===== config.mk =====
export PLATFORM = ihp-sg13g2
export DESIGN_NAME = uart_rx_16x_flat
export DESIGN_NICKNAME = d
export VERILOG_FILES = /design/src/rtl/uart_pkg.sv /design/src/rtl/uart_rx_16x_if.sv /design/src/rtl/sync_2ff.sv /design/src/rtl/uart_rx_16x.sv /design/src/flat_wrapper.sv
export SDC_FILE = /design/constraint.sdc
export NUM_CORES = 1
export LEC_CHECK = 0
export CAP_MARGIN = 40
export CORE_MARGIN = 30
export CORE_UTILIZATION = 40
export DETAILED_ROUTE_END_ITERATION = 10
export DONT_BUFFER_PORTS = 1
export PLACE_DENSITY_LB_ADDON = 0.15
export REMOVE_ABC_BUFFERS = 1
export SLEW_MARGIN = 20
export SYNTH_ARGS = -nofsm -noshare
export SYNTH_HDL_FRONTEND = slang
export SYNTH_SLANG_ARGS = --single-unit

===== constraint.sdc =====
create_clock -name clk -period 2.2 [get_ports clk]
set_input_delay 0.11 -clock clk [delete_from_list [all_inputs] [get_ports clk]]
set_output_delay 0.11 -clock clk [all_outputs]
set_load 0.05 [all_outputs]

===== src/rtl/uart_pkg.sv =====
// Shared UART definitions: frame FSM encoding and 16x oversampling constants.
// No logic; used by both the receiver and the transmitter.
package uart_pkg;

    localparam int OVERSAMPLE   = 16;
    localparam int SAMPLE_POINT = 7;

    typedef enum logic [2:0] {
        IDLE   = 3'd0,
        START  = 3'd1,
        DATA   = 3'd2,
        PARITY = 3'd3,
        STOP   = 3'd4
    } uart_state_t;

endpackage


===== src/rtl/uart_rx_16x_if.sv =====
// Received-word valid/ready channel plus its error qualifiers and overrun strobe.
// master = receiver side, slave = consumer side.
interface uart_rx_16x_if #(
    parameter int DATA_BITS = 8
);
    logic [DATA_BITS-1:0] rx_data;
    logic                 rx_valid;
    logic                 rx_ready;
    logic                 parity_err;
    logic                 frame_err;
    logic                 overrun_err;

    modport master (
        output rx_data, rx_valid, parity_err, frame_err, overrun_err,
        input  rx_ready
    );

    modport slave (
        input  rx_data, rx_valid, parity_err, frame_err, overrun_err,
        output rx_ready
    );
endinterface


===== src/rtl/sync_2ff.sv =====
// Generic 2-flop synchronizer for one async input; latency 2 clk.
// No backpressure; RESET_VAL sets the idle level the flops reset to.
module sync_2ff #(
    parameter logic RESET_VAL = 1'b0
) (
    input  logic clk,
    input  logic rst_n,
    input  logic i_d,
    output logic o_q
);
    logic r_meta;
    logic r_sync;

    always_ff @(posedge clk or negedge rst_n) begin
        if (!rst_n) begin
            r_meta <= RESET_VAL;
            r_sync <= RESET_VAL;
        end else begin
            r_meta <= i_d;
            r_sync <= r_meta;
        end
    end

    assign o_q = r_sync;
endmodule


===== src/rtl/uart_rx_16x.sv =====
// UART receiver, 16x oversampled; rx_valid rises 1 clk after the final stop-bit centre sample.
// Word held until rx_ready; a frame finishing while the word is still held is dropped with an overrun pulse.
module uart_rx_16x
    import uart_pkg::*;
#(
    parameter int DATA_BITS  = 8,
    parameter int PARITY_EN  = 0,
    parameter int PARITY_ODD = 0,
    parameter int STOP_BITS  = 1
) (
    input  logic          clk,
    input  logic          rst_n,
    input  logic          tick_16x,
    input  logic          rx,
    output logic          busy,
    uart_rx_16x_if.master rx_if
);
    localparam int TW = $clog2(OVERSAMPLE);

    uart_state_t          r_state;
    uart_state_t          w_state_nxt;
    logic [TW-1:0]        r_tick_cnt;
    logic [3:0]           r_bit_cnt;
    logic [DATA_BITS-1:0] r_shift;
    logic [DATA_BITS-1:0] r_data;
    logic                 r_par_err_q;
    logic                 r_frame_err_q;
    logic                 r_done;
    logic                 r_valid;
    logic                 r_par_err;
    logic                 r_frame_err;
    logic                 r_overrun;
    logic                 w_rx_s;
    logic                 w_sample;
    logic                 w_last_data;
    logic                 w_last_stop;
    logic                 w_accept;

    sync_2ff #(.RESET_VAL(1'b1)) u_sync (
        .clk   (clk),
        .rst_n (rst_n),
        .i_d   (rx),
        .o_q   (w_rx_s)
    );

    assign w_sample    = tick_16x && (r_tick_cnt == TW'(SAMPLE_POINT));
    assign w_last_data = (r_bit_cnt == 4'(DATA_BITS - 1));
    assign w_last_stop = (r_bit_cnt == 4'(STOP_BITS - 1));
    assign w_accept    = r_valid && rx_if.rx_ready;

    always_comb begin
        w_state_nxt = r_state;
        case (r_state)
            IDLE:    if (tick_16x && !w_rx_s) w_state_nxt = START;
            START:   if (w_sample) w_state_nxt = w_rx_s ? IDLE : DATA;
            DATA:    if (w_sample && w_last_data) w_state_nxt = (PARITY_EN != 0) ? PARITY : STOP;
            PARITY:  if (w_sample) w_state_nxt = STOP;
            STOP:    if (w_sample && w_last_stop) w_state_nxt = IDLE;
            default: w_state_nxt = IDLE;
        endcase
    end

    always_ff @(posedge clk or negedge rst_n) begin
        if (!rst_n) r_state <= IDLE;
        else        r_state <= w_state_nxt;
    end

    // tick_cnt is parked at 0 in IDLE, so the start-detect tick becomes tick 0 of the start bit
    always_ff @(posedge clk or negedge rst_n) begin
        if (!rst_n) begin
            r_tick_cnt    <= '0;
            r_bit_cnt     <= '0;
            r_shift       <= '0;
            r_par_err_q   <= 1'b0;
            r_frame_err_q <= 1'b0;
            r_done        <= 1'b0;
        end else begin
            r_done <= 1'b0;
            if (tick_16x) begin
                if (r_state == IDLE) r_tick_cnt <= '0;
                else                 r_tick_cnt <= r_tick_cnt + 1'b1;
            end
            if (w_sample) begin
                case (r_state)
                    START: begin
                        r_bit_cnt     <= '0;
                        r_par_err_q   <= 1'b0;
                        r_frame_err_q <= 1'b0;
                    end
                    DATA: begin
                        r_shift   <= {w_rx_s, r_shift[DATA_BITS-1:1]};
                        r_bit_cnt <= w_last_data ? 4'd0 : r_bit_cnt + 1'b1;
                    end
                    PARITY: r_par_err_q <= ((^r_shift) ^ w_rx_s) != (PARITY_ODD != 0);
                    STOP: begin
                        if (!w_rx_s) r_frame_err_q <= 1'b1;
                        r_bit_cnt <= r_bit_cnt + 1'b1;
                        if (w_last_stop) r_done <= 1'b1;
                    end
                    default: ;
                endcase
            end
        end
    end

    // Same-clk accept and delivery reloads the register without dropping rx_valid
    always_ff @(posedge clk or negedge rst_n) begin
        if (!rst_n) begin
            r_data      <= '0;
            r_valid     <= 1'b0;
            r_par_err   <= 1'b0;
            r_frame_err <= 1'b0;
            r_overrun   <= 1'b0;
        end else begin
            r_overrun <= 1'b0;
            if (r_done) begin
                if (!r_valid || w_accept) begin
                    r_data      <= r_shift;
                    r_par_err   <= r_par_err_q;
                    r_frame_err <= r_frame_err_q;
                    r_valid     <= 1'b1;
                end else begin
                    r_overrun <= 1'b1;
                end
            end else if (w_accept) begin
                r_valid <= 1'b0;
            end
        end
    end

    assign busy              = (r_state != IDLE);
    assign rx_if.rx_data     = r_data;
    assign rx_if.rx_valid    = r_valid;
    assign rx_if.parity_err  = r_par_err;
    assign rx_if.frame_err   = r_frame_err;
    assign rx_if.overrun_err = r_overrun;
endmodule

===== src/flat_wrapper.sv =====
// flat-port wrapper written by rule: the top's interface ports become plain ports
module uart_rx_16x_flat import uart_pkg::*;
#(
    parameter int DATA_BITS  = 8,
    parameter int PARITY_EN  = 0,
    parameter int PARITY_ODD = 0,
    parameter int STOP_BITS  = 1
)
  (clk, rst_n, tick_16x, rx, busy, rx_if_rx_data, rx_if_rx_valid, rx_if_parity_err, rx_if_frame_err, rx_if_overrun_err, rx_if_rx_ready);
  uart_rx_16x_if #(.DATA_BITS(DATA_BITS)) rx_if_i ();
  input  logic clk;
  input  logic rst_n;
  input  logic tick_16x;
  input  logic rx;
  output logic busy;
  output wire logic [$bits(rx_if_i.rx_data)-1:0] rx_if_rx_data;
  output wire logic [$bits(rx_if_i.rx_valid)-1:0] rx_if_rx_valid;
  output wire logic [$bits(rx_if_i.parity_err)-1:0] rx_if_parity_err;
  output wire logic [$bits(rx_if_i.frame_err)-1:0] rx_if_frame_err;
  output wire logic [$bits(rx_if_i.overrun_err)-1:0] rx_if_overrun_err;
  input wire logic [$bits(rx_if_i.rx_ready)-1:0] rx_if_rx_ready;
  assign rx_if_rx_data = rx_if_i.rx_data;
  assign rx_if_rx_valid = rx_if_i.rx_valid;
  assign rx_if_parity_err = rx_if_i.parity_err;
  assign rx_if_frame_err = rx_if_i.frame_err;
  assign rx_if_overrun_err = rx_if_i.overrun_err;
  assign rx_if_i.rx_ready = rx_if_rx_ready;
  uart_rx_16x #(.DATA_BITS(DATA_BITS), .PARITY_EN(PARITY_EN), .PARITY_ODD(PARITY_ODD), .STOP_BITS(STOP_BITS)) u_core (.clk(clk), .rst_n(rst_n), .tick_16x(tick_16x), .rx(rx), .busy(busy), .rx_if(rx_if_i));
endmodule

* Word level (Yosys, flattened, before mapping)
Cells that the tools add are included.
** Word-level totals
- Bits in latches :: 0
- Register bits :: 36
- Memory bits (read-only) :: 0
- Input bits :: 5
- Memories :: 0
- RAM bits :: 0
** Cells by class
- Order comparisons :: 0
- Bitwise operators :: 1
- Reductions and logical operators :: 23
- Equal/unequal tests :: 13
- Divide/modulo/power cells :: 0
- $add $sub $neg :: 2
- Shift operators :: 0
- Muxes and demuxes :: 21
- Multiply operators :: 0
** Operator list (number)
- 3-bit 2-to-1 mux :: 5
- 3-bit case mux with 5 select lines :: 1
- 4-bit case mux with 3 select lines :: 1
- 2-bit by 1-bit != test with 1-bit output (second input constant) :: 5
- 2-bit AND reduction :: 5
- 1-bit 2-to-1 mux :: 9
- 4-bit by 1-bit adder with 4-bit output (second input constant) :: 2
- 4-bit by 3-bit equality test with 1-bit output (second input constant) :: 2
- 4-bit 2-to-1 mux :: 2
- 8-bit parity :: 1
- 3-bit by 2-bit equality test with 1-bit output (second input constant) :: 2
- 2-bit nonzero test :: 3
- 3-bit nonzero test :: 2
- 1-bit logical AND :: 5
- 5-bit AND reduction :: 1
- 4-bit logical NOT :: 1
- 2-bit != test (second input constant) :: 2
- 1-bit case mux with 2 select lines :: 2
- 3-bit by 1-bit equality test with 1-bit output (second input constant) :: 1
- 3-bit equality test (second input constant) :: 1
- 3-bit logical NOT :: 1
- 3-bit AND reduction :: 1
- 1-bit logical NOT :: 2
- 2-bit 2-to-1 mux :: 1
- other kinds (2) :: 2

* Logic depth before layout (Yosys ltp)
Gate-level depths: netlist of run 1.
- Depth in word-level cells :: 5
- Gate-level depth with buffers :: 6
- Mapped depth without buffers :: 5

* Modules after synthesis
A second synthesis of run 1 with hierarchy kept.
** Second synthesis, totals
- Cell total of the unflattened synthesis :: 150
- Area total of the unflattened synthesis :: 2984.6 µm²
** By module, submodules not included
- uart_rx_16x :: instances 1, area each 2872.1 µm², sequential area each 1665.6 µm², cells each 146
- sync_2ff :: instances 1, area each 112.5 µm², sequential area each 98.0 µm², cells each 4

* Worst setup path after synthesis of run 1
Ideal clock, no wire load.
- Kind :: register to register
- Start point :: register u_core.r_tick_cnt[0]
- End point :: register u_core.r_par_err_q
- Data arrival time :: 0.937 ns
- Path slack :: 1.146 ns
- Period minus slack after synthesis :: 1.054 ns
- Buffers on the path :: 1
- Data required time :: 2.083 ns
- Cell stages (with the launch flop) :: 7
- Library setup time :: 0.117 ns
- Path through :: dfrbpq_1 > nand3_1 > or2_1 > buf_4 > or4_1 > mux2_1 > nand2_1
** On the way
- Longest elaborated chain between the ends :: 3
** Ends and longest elaborated chain
- start, declared :: RTL line uart_rx_16x.sv:22 : logic [TW-1:0] r_tick_cnt;
- start signal, assigned :: RTL line uart_rx_16x.sv:81 : else r_tick_cnt <= r_tick_cnt + 1'b1;
- 4-bit by 3-bit equality test with 1-bit output :: RTL line uart_rx_16x.sv:46 : assign w_sample = tick_16x && (r_tick_cnt == TW'(SAMPLE_POINT));
- 1-bit logical AND :: RTL line uart_rx_16x.sv:46
- 2-bit AND reduction (no source line)
- end signal, assigned :: RTL line uart_rx_16x.sv:94 : PARITY: r_par_err_q <= ((^r_shift) ^ w_rx_s) != (PARITY_ODD != 0);
- end, declared :: RTL line uart_rx_16x.sv:26 : logic r_par_err_q;
Every way passes these cells.
A chain may end at the register's enable or synchronous reset.

* Final worst setup path of run 1
- Start point :: register u_core.r_tick_cnt[0]
- End point :: register u_core.r_shift[4]
** On the way
- Longest elaborated chain between the ends :: 3
** Ends and longest elaborated chain
- 4-bit by 3-bit equality test with 1-bit output :: RTL line uart_rx_16x.sv:46
- 1-bit logical AND :: RTL line uart_rx_16x.sv:46
- 2-bit AND reduction (no source line)
- end signal, assigned :: RTL line uart_rx_16x.sv:91 : r_shift <= {w_rx_s, r_shift[DATA_BITS-1:1]};
- end, declared :: RTL line uart_rx_16x.sv:24 : logic [DATA_BITS-1:0] r_shift;
Every way passes these cells.

==> impl_results.md, run 1 <==
* Initial core utilization at 41.97%
* Clk root buf: buf_4
* DR vias/cell at 6.229
* FF+latch count, synth at 36
* Initial antenna violation count at 0
* Wire length on Metal2 at 2421 µm
* Data required, critical path at 2.31 ns
* Internal at 1.213 mW
* Total Wirelength at 4692 µm
* Critical setup path kind: flip-flop to flip-flop
* Fin crit share at 57.97%
* Comb pwr share at 14.0%
* Antenna-violating nets left at 0
* Sequential share of power at 66.0%
* Crit end category: flip-flop
* Clk buf depth at 2
* Vias in the first global route at 1139
* CTS Buf Count at 9
* Final setup skew at 0.007403 ns
* First-pass detailed-route iteration total at 4
* Post-DR wirelength/cell at 26.81 µm
* Horiz. Die Dim at 146.8 µm
* Sw Share at 21.60%
* Crit-path max FO at 8
* IO buf count at 0
* Final critical-path setup slack at 0.9246 ns
* Cell area after synthesis at 3016 µm²
* Final #Nets at 178
* Hold WC Path Type: input pin to flip-flop
* Clock-pin slew of the registers on the worst-case setup and hold paths at 0.04 ns
* Endpoints failing setup at 0
* Layout area overhead at 8.183%
* Share of the synthesized area in the top cell type at 58.48%
* P per Cell Area at 474.3 nW/µm²
* Core Rows at 22
* Avg Cell Area, Syn at 19.58 µm²
* IR drop worst, VDD at 2.571 mV
* Syn. warnings at 1
* Synth top area cells: dfrbpq_1, mux2_1, o21ai_1
* Total Routing Usage GR at 3.148%
* Slew @ Worst Pin at 0.3475 ns
* Overflow after GRT at 0
* Share of layout cells above drive strength 1 at 6.286%
* Largest net degree at the start of global routing at 12
* Metal3 wire len at 2250 µm
* First-pass GRT wire length at 7329 µm
* P_sw at 0.3342 mW
* I/O pin total at 18
* Status: finished, final reports clean
* Clock tree sinks at 36
* Worst slew margin at 86.14%
* Max-cap check violation count at 0
* TNS Setup at 0 ns
* DR WL Metal4 at 21 µm
* Inserted Diodes at 0
* Pins over their fanout limit at 0
* Taps Inserted at 0
* Finished Core Util at 45.40%
* Unrepaired setup endpoints after global routing: false
* Final Max Tran Viols at 0
* DRC at 0
* H-Tree Depth at 3
* Clock power frac at 20.0%
* Post-CTS Setup Bufs at 0
* DR vias at 1090
* Final Hold Fails at 0
* Startpoint Class: flip-flop
* Static leakage at 260.4 nW
* Clock Latency Late Sink at 0.23 ns
* Core area at 7185 µm²
* Fmax at 784.1 MHz
* Cells after synthesis at 154
* CTS tree: done
* Cell accounting for the most synthesized area: dfrbpq_1
* Cell variety after synth at 24
* Die H at 146.8 µm
* Min cycle time layout at 1.275 ns
* Die ar. at 21560 µm²
* Post-synthesis sequential area ratio at 58.48%
* Hpwl dp at 3161 µm
* Initial DRC count at 45
* GPL Wtd Cong at 0.4795
* Dpl ws at 0.9352 ns
* Critical Path AT at 1.38 ns
-- critical path, cell delays in order (launching register included) --
cell	delay, ns
dfrbpq_1	0.23
nand3_1	0.21
nor2_2	0.19
nand3_1	0.16
buf_1	0.20
mux2_1	0.17
-- routing by layer --
layer	up-vias	share of wire (%)	global-route usage [%]
Metal1	601	-	-
Metal3	8	48	5.322
Metal5	-	0	0
Metal2	481	52	7.501
Metal4	0	0.45	0
-- Yosys cell counts, drive strengths merged --
library cell  instances
nor2                  9
o21ai                14
nand3                 7
dfrbpq               36
or3                   1
xnor2                 8
nor2b                 1
nor3                  4
nand2b                3
a221oi                1
a21o                  1
buf                   7
nand4                 3
or2                   1
a21oi                 7
or4                   3
nor4                  4
nand2                17
inv                   9
mux2                 18
-- cell type report --
| cell class | count | area, µm² |
|---|---|---|
| multi-input cells | 102 | 1134 |
| repair buffers | 15 | 163.3 |
| fillers | 420 | 3923 |
| flip-flops and latches | 36 | 1764 |
| clock buffers | 9 | 130.6 |
| clock inverters | 4 | 21.77 |
| inverters | 9 | 48.99 |
-- final timing paths --
| path | startpoint | end | slack (ns) | cells past startpoint |
|---|---|---|---|---|
| worst max-delay path | u_core.r_tick_cnt[0]$_DFFE_PN0P_ | u_core.r_shift[4]$_DFFE_PN0P_ | 0.92 | 5 |
| worst max register to register | u_core.r_tick_cnt[0]$_DFFE_PN0P_ | u_core.r_shift[4]$_DFFE_PN0P_ | 0.92 | 5 |
| worst min-delay path | tick_16x | u_core.r_state[0]$_DFFE_PN0P_ | 0.01 | 2 |
| min in group asynchronous | rst_n | u_core.u_sync.r_meta$_DFF_PN1_ | 0.41 | 1 |
| worst min register to register | u_core.u_sync.r_meta$_DFF_PN1_ | u_core.u_sync.o_q$_DFF_PN1_ | 0.20 | 0 |
| max in group asynchronous | rst_n | u_core.r_tick_cnt[1]$_DFFE_PN0P_ | 1.48 | 2 |
-- registers in the layout, indices dropped and copies added, names as in the netlist, 3 cells and up --
name / cells
u_core.r_shift: 8
u_core.r_tick_cnt: 4
u_core.r_state: 3
u_core.rx_if.rx_data: 8
u_core.r_bit_cnt: 4
-- logic make-up (layout without fill, tap and decap cells) --
| logic type | Yosys count | count (layout) | synth area share (%) |
|---|---|---|---|
| XOR/XNOR | 8 | 8 | 3.851 |
| buffers and inverters | 16 | 37 | 3.911 |
| AO/OA/AOI/OAI | 23 | 23 | 7.220 |
| AND/OR/NAND/NOR | 53 | 53 | 15.70 |
| flip-flops | 36 | 36 | 58.48 |
| multiplexers | 18 | 18 | 10.83 |
-- per-stage QoR --
step	area, µm²	total power [mW]	std cells	hold slack (ns)
after floorplan	2947	1.177	147	0.1608
after global routing	3262	1.607	175	0.01105
after CTS	3241	1.557	172	0.005591
after detailed placement	2990	1.233	153	0.1651
after global placement	2990	1.226	153	0.1665
final	3262	1.547	175	0.01240
-- power by group through the flow --
stage	clock (mW)	sequential, mW	combinational (mW)
final	0.310	1.02	0.216
after detailed placement	0	1.03	0.201
after CTS	0.319	1.02	0.217
after global placement	0	1.03	0.196
after global routing	0.340	1.03	0.240
after floorplan	0	1.03	0.143
-- repair_timing --
action                                 4_1_cts  5_1_grt
resized for setup                            0        0
hold buffers                                 6        0
endpoints found under the hold margin       13        0
-- placed cells by master (no fill, tap or decap), drive strengths merged --
cell / instances
or2: 1
or4: 3
nand3: 7
dlygate4sd3: 6
a21o: 1
nor4: 4
buf: 18
a221oi: 1
nor3: 4
or3: 1
nand4: 3
mux2: 18
dfrbpq: 36
xnor2: 8
o21ai: 14
nor2b: 1
nand2b: 3
nand2: 17
nor2: 9
a21oi: 7
inv: 13
Note: power is estimated with default switching activity, not from simulation.
==> inputs of run 2 (changes only) <==
--- a/config.mk
+++ b/config.mk
@@ -5,6 +5,7 @@
 export SDC_FILE = /design/constraint.sdc
 export NUM_CORES = 1
 export LEC_CHECK = 0
+export ABC_AREA = 1
 export CAP_MARGIN = 40
 export CORE_MARGIN = 30
 export CORE_UTILIZATION = 40
==> constraint.sdc (replaced) <==
create_clock -name clk -period 1.3 [get_ports clk]
set_input_delay 0.065 -clock clk [delete_from_list [all_inputs] [get_ports clk]]
set_output_delay 0.065 -clock clk [all_outputs]
set_load 0.05 [all_outputs]
==> run 2 against run 1 <==
Core utilization is 0.54 points higher; hold slack better by 0.0085 ns; final cell count is 21% higher; area after synthesis decreased by 2.0%; critical endpoint is now u_core.r_bit_cnt[2]$_DFFE_PN0P_; largest cell class unchanged.
==> impl_results.md, run 2 <==
* Horiz. Die Dim at 146.0 µm
* Share of layout cells above drive strength 1 at 6.132%
* Final #Nets at 215
* Total Routing Usage GR at 3.104%
* Critical setup path kind: input pin to flip-flop
* Layout area overhead at 10.44%
* Synth top area cells: dfrbpq_1, nand2_1, o21ai_1
* Status: finished, final reports clean
* Final Hold Fails at 0
* Inserted Diodes at 0
* Core area at 7105 µm²
* Post-synthesis sequential area ratio at 59.67%
* Crit-path max FO at 7
* P per Cell Area at 844.1 nW/µm²
* Worst-path cell chain: dlygate4sd3_1 > nand3_1 > nor3_2 > o21ai_1 > o21ai_1 > and2_1
* Synth top cells by count: nand2_1, dfrbpq_1, inv_1, o21ai_1, nand3_1
* Clk root buf: buf_4
* Hold WC Path Type: input pin to flip-flop
* Most frequent cell after synthesis: nand2_1
* Vias in the first global route at 1184
* CTS Buf Count at 9
* Commonest non-fill, non-tap cells in the layout: nand2_1, dfrbpq_1, inv_1
* Clock Latency Late Sink at 0.22 ns
* Initial core utilization at 41.60%
* Fmax at 868.8 MHz
* CP max-delay cell: dlygate4sd3_1
* CP most frequent cell: o21ai_1
* Overflow after GRT at 0
* FF+latch count, synth at 36
* Fin crit share at 88.54%
* Crit Reg-Reg Endpoint: u_core.r_bit_cnt[2]$_DFFE_PN0P_
* CTS tree: done
* Initial antenna violation count at 0
* Min cycle time layout at 1.151 ns
* Final setup skew at 0.006583 ns
* IR drop worst, VDD at 13.80 mV
* Cts repair resizes at 0
* Final std cells w/o fill at 212
* Hold EP: u_core.r_tick_cnt[0]$_DFFE_PN0P_
* Final Max Tran Viols at 0
* Clock tree sinks at 36
* Unrepaired setup endpoints after global routing: false
* Worst slew margin at 89.80%
* Antenna-violating nets left at 0
* Number of instances in the placed design at 189
* Cell variety after synth at 20
* GPL Wtd Cong at 0.4779
* Taps Inserted at 0
* H-Tree Depth at 3
* Hpwl dp at 3283 µm
* DRC at 0
* Initial DRC count at 64
* Reg2reg start: u_core.r_tick_cnt[0]$_DFFE_PN0P_
* TNS Setup at 0 ns
* Post-DR wirelength/cell at 22.90 µm
* Slew @ Worst Pin at 0.2556 ns
* Crit end category: flip-flop
* DR vias at 1205
* Avg Cell Area, Syn at 16.15 µm²
* Top_reg_cell synth: dfrbpq_1
* Core Rows at 22
* DR vias/cell at 5.684
* Cell area after synthesis at 2956 µm²
* First-pass detailed-route iteration total at 4
* Largest stage delay, worst path at 0.36 ns
* Pins over their fanout limit at 0
* Clock-pin slew of the registers on the worst-case setup and hold paths at 0.04 ns
* Syn. warnings at 1
* Endpoints failing setup at 0
* First-pass GRT wire length at 7315 µm
* Total Wirelength at 4854 µm
* Max-cap check violation count at 0
* Clk buf depth at 2
* I/O pin total at 18
* Static leakage at 250.8 nW
* IO buf count at 0
* Hold_sp: tick_16x
* Die ar. at 21300 µm²
* Startpoint Class: input pin
* Data required, critical path at 1.41 ns
* Die H at 146.0 µm
* Largest net degree at the start of global routing at 37
* Reg2Reg Depth at 5
* Share of the synthesized area in the top cell type at 59.67%
* Cell accounting for the most synthesized area: dfrbpq_1
* Post-CTS Hold Buffers at 4
* Flop-to-flop setup slack at 0.16 ns
* Critical Path AT at 1.26 ns
* Cells after synthesis at 183
* Cells on Worst Hold Path at 3
* Post-CTS Setup Bufs at 0
* Leading cell type in the layout, fill and taps excluded: nand2_1
[run 2: how the worst max path moves through the flow]
stage / start / to / slack [ns] / cells after the start
2_1_floorplan: u_core.r_state[0]$_DFFE_PN0P_ / u_core.r_state[0]$_DFFE_PN0P_ / 0.22 / 8
3_3_place_gp: u_core.r_tick_cnt[0]$_DFFE_PN0P_ / u_core.r_shift[1]$_DFFE_PN0P_ / 0.25 / 5
6_report: tick_16x / u_core.r_bit_cnt[2]$_DFFE_PN0P_ / 0.15 / 6
3_5_place_dp: u_core.r_tick_cnt[0]$_DFFE_PN0P_ / u_core.r_bit_cnt[3]$_DFFE_PN0P_ / 0.18 / 7
5_1_grt: u_core.r_tick_cnt[0]$_DFFE_PN0P_ / u_core.r_bit_cnt[3]$_DFFE_PN0P_ / 0.07 / 7
4_1_cts: rst_n / u_core.rx_if.rx_data[4]$_DFFE_PN0P_ / 0.05 / 1
[run 2: area by class of cell]
| cell class | count | area [µm²] |
|---|---|---|
| Inverter | 28 | 152.4 |
| Sequential cell | 36 | 1764 |
| Clock inverter | 4 | 21.77 |
| Clock buffer | 9 | 130.6 |
| Fill cell | 436 | 3841 |
| Multi-Input combinational cell | 117 | 1018 |
| Timing Repair Buffer | 18 | 177.8 |
[run 2: per-layer routing]
| metal | part of all wire (%) | wire length [µm] | track usage, % |
|---|---|---|---|
| Metal2 | 56 | 2715 | 8.265 |
| Metal3 | 43 | 2069 | 4.571 |
| Metal4 | 0.95 | 46 | 0 |
| Metal5 | 0.45 | 22 | 0 |
[run 2: kinds of logic after synthesis]
logic type             synth area share, %
AND/OR/NAND/NOR                      21.92
flip-flops                           59.67
AO/OA/AOI/OAI                        9.331
buffers and inverters                5.893
XOR/XNOR                             1.964
multiplexers                         1.228
[run 2: power breakdown]
group          total, mW  switching, mW  internal (mW)
logic              0.474          0.321          0.153
registers           1.76         0.0637           1.70
clock network      0.522          0.259          0.263
[run 2: critical path: cells and delay by family]
| kind | cells | cell delay (ns) |
|---|---|---|
| buf+inv | 1 | 0.36 |
| simple gates | 3 | 0.50 |
| compound gates | 2 | 0.35 |
[run 2: per-stage QoR]
step / instance area (µm²) / utilization, % / power, mW / hold slack, ns / setup WS [ns]
floorplan: 2934 / - / 2.114 / 0.1158 / 0.2192
global route: 3264 / 45.94 / 2.880 / 0.01120 / 0.06680
detailed placement: 2994 / 42.13 / 2.222 / 0.1186 / 0.1827
finish: 3264 / 45.94 / 2.755 / 0.02087 / 0.1490
global placement: 2994 / 42.13 / 2.215 / 0.1202 / 0.2509
CTS: 3211 / 45.20 / 2.774 / 0.01029 / 0.05049
==> inputs of run 3 (changes only) <==
--- a/config.mk
+++ b/config.mk
@@ -11,7 +11,7 @@
 export CORE_UTILIZATION = 40
 export DETAILED_ROUTE_END_ITERATION = 10
 export DONT_BUFFER_PORTS = 1
-export PLACE_DENSITY_LB_ADDON = 0.15
+export PLACE_DENSITY_LB_ADDON = 0.2
 export REMOVE_ABC_BUFFERS = 1
 export SLEW_MARGIN = 20
 export SYNTH_ARGS = -nofsm -noshare
==> constraint.sdc (replaced) <==
create_clock -name clk -period 1.3 [get_ports clk]
set_input_delay 0.065 -clock clk [delete_from_list [all_inputs] [get_ports clk]]
set_output_delay 0.065 -clock clk [all_outputs]
set_load 0.005 [all_outputs]
==> run 3 against run 2 <==
Critical path depth rose by 1; total power fell by 2.1%; maximum frequency rose by 2.9%; non-clock buffer count fell by 3; hold slack got worse by 0.010 ns; worst setup slack improved by 0.033 ns; clock skew fell by 0.0021 ns; combinational power fell by 11%; routed wire length fell by 7.1%; global-route usage fell by 0.12 points; largest cell class unchanged.
==> impl_results.md, run 3 (synthesis gave the netlist of run 2 again) <==
* Clock Latency Late Sink at 0.22 ns
* Status: finished, final reports clean
* Flop-to-flop setup slack at 0.18 ns
* IO buf count at 0
* Layout area overhead at 9.331%
* Critical Path AT at 1.22 ns
* Static leakage at 254.8 nW
* Clk root buf: buf_4
* Final std cells w/o fill at 209
* Largest net degree at the start of global routing at 37
* Die ar. at 21300 µm²
* Reg2Reg Depth at 7
* Clock tree sinks at 36
* Number of instances in the placed design at 186
* Endpoints failing setup at 0
* WHS at 0.01089 ns
* Taps Inserted at 0
* Sequential share of power at 65.3%
* Initial core utilization at 41.60%
* Horiz. Die Dim at 146.0 µm
* CTS tree: done
* Final Max Tran Viols at 0
* Worst slew margin at 90.13%
* Startpoint Class: flip-flop
* P_sw at 0.5943 mW
* Data required, critical path at 1.40 ns
* GPL Wtd Cong at 0.4938
* Clock-pin slew of the registers on the worst-case setup and hold paths at 0.04 ns
* Unrepaired setup endpoints after global routing: false
* Max-cap check violation count at 0
* Core Rows at 22
* Cells on Worst Hold Path at 2
* Fmax at 894.1 MHz
* Clock power frac at 19.0%
* Total Wirelength at 4507 µm
* Antenna-violating nets left at 0
* Final setup skew at 0.004514 ns
* Share of layout cells above drive strength 1 at 5.742%
* Critical setup path kind: flip-flop to flip-flop
* P per Cell Area at 834.7 nW/µm²
* H-Tree Depth at 3
* Slew @ Worst Pin at 0.2475 ns
* Final Hold Fails at 0
* Pins over their fanout limit at 0
* Die H at 146.0 µm
* Overflow after GRT at 0
* Total Routing Usage GR at 2.985%
* Hold EP: u_core.r_tick_cnt[2]$_DFFE_PN0P_
* DR vias/cell at 5.804
* Hpwl dp at 3194 µm
* Internal at 2.103 mW
* Crit end category: flip-flop
* Hold_sp: tick_16x
* Inserted Diodes at 0
* DRC at 0
* Finished Core Util at 45.48%
* TNS Setup at 0 ns
* Crit-path max FO at 5
* Fillcell total at 427
* Hold WC Path Type: input pin to flip-flop
* Min cycle time layout at 1.118 ns
* FF/Latch Area at 1764 µm²
* Commonest non-fill, non-tap cells in the layout: nand2_1, dfrbpq_1, inv_1
* Clk buf depth at 2
* Vias in the first global route at 1255
* Fin crit share at 86.03%
* I/O pin total at 18
* Reg2reg start: u_core.r_state[1]$_DFFE_PN0P_
* Core area at 7105 µm²
* First-pass GRT wire length at 7221 µm
* DR vias at 1213
* Sw Share at 22.03%
* CTS Buf Count at 9
* First-pass detailed-route iteration total at 4
* Crit Reg-Reg Endpoint: u_core.r_bit_cnt[2]$_DFFE_PN0P_
* Multi-input gate area at 1018 µm²
* IR drop worst, VDD at 7.171 mV
* Power, Total at 2.697 mW
* Initial antenna violation count at 0
* Initial DRC count at 64
* Final #Nets at 212
* Post-DR wirelength/cell at 21.56 µm
* Leading cell type in the layout, fill and taps excluded: nand2_1
* Comb pwr share at 15.7%
run 3: cell types whose count changed in the layout (fill, tap and decap cells not counted), sizes merged:
cell / change
dlygate4sd3: -1
buf: -2
run 3: cell type report:
class,count,share of cell area (%)
clock buffers,9,4.043
clock inverters,4,0.6738
inverters,28,4.716
multi-input cells,117,31.50
flip-flops and latches,36,54.58
repair buffers,15,4.492
run 3: critical path, cell delays in order, from the launching register on:
cell	delay [ns]
dfrbpq_1	0.21
inv_1	0.08
nor2_1	0.11
nand2_1	0.09
inv_1	0.10
o21ai_1	0.16
o21ai_1	0.13
and2_1	0.10
run 3: how the worst max path moves through the flow:
| stage | start | to | slack (ns) | depth (start not counted) |
|---|---|---|---|---|
| 2_1_floorplan | u_core.r_state[1]$_DFFE_PN0P_ | u_core.r_bit_cnt[2]$_DFFE_PN0P_ | 0.36 | 7 |
| 3_3_place_gp | u_core.r_state[1]$_DFFE_PN0P_ | u_core.r_shift[1]$_DFFE_PN0P_ | 0.27 | 7 |
| 3_5_place_dp | u_core.r_tick_cnt[0]$_DFFE_PN0P_ | u_core.r_bit_cnt[2]$_DFFE_PN0P_ | 0.20 | 5 |
| 4_1_cts | rst_n | u_core.rx_if.rx_data[2]$_DFFE_PN0P_ | 0.04 | 1 |
| 5_1_grt | u_core.r_tick_cnt[0]$_DFFE_PN0P_ | u_core.r_bit_cnt[3]$_DFFE_PN0P_ | 0.05 | 7 |
| 6_report | u_core.r_state[1]$_DFFE_PN0P_ | u_core.r_bit_cnt[2]$_DFFE_PN0P_ | 0.18 | 7 |
run 3: repair_timing:
action                                 4_1_cts  5_1_grt
resized for setup                            0        0
hold buffers                                 4        0
endpoints found under the hold margin       41        0
setup buffers                                0        0
run 3: power by group through the flow:
| stage | combinational (mW) | clock (mW) | sequential [mW] |
|---|---|---|---|
| 6_report | 0.424 | 0.513 | 1.76 |
| 5_1_grt | 0.484 | 0.572 | 1.77 |
| 4_1_cts | 0.422 | 0.531 | 1.76 |
| 3_5_place_dp | 0.401 | 0 | 1.78 |
| 3_3_place_gp | 0.387 | 0 | 1.77 |
| 2_1_floorplan | 0.313 | 0 | 1.76 |
run 3: through the flow:
step / setup slack (ns) / cell area, µm²
2_1_floorplan: 0.3571 / 2934
3_3_place_gp: 0.2669 / 2970
3_5_place_dp: 0.2015 / 2970
4_1_cts: 0.04101 / 3188
5_1_grt: 0.05315 / 3231
6_report: 0.1816 / 3231
run 3: routing by layer:
layer   wire [µm]  share of wire [%]  track usage (%)  vias to the layer above
Metal1          -                  -                -                      661
Metal2       2266                 50            7.090                      548
Metal3       2234                 50            5.061                        4
Metal4          6               0.13                0                        0
Metal5          0                  0                0                        -
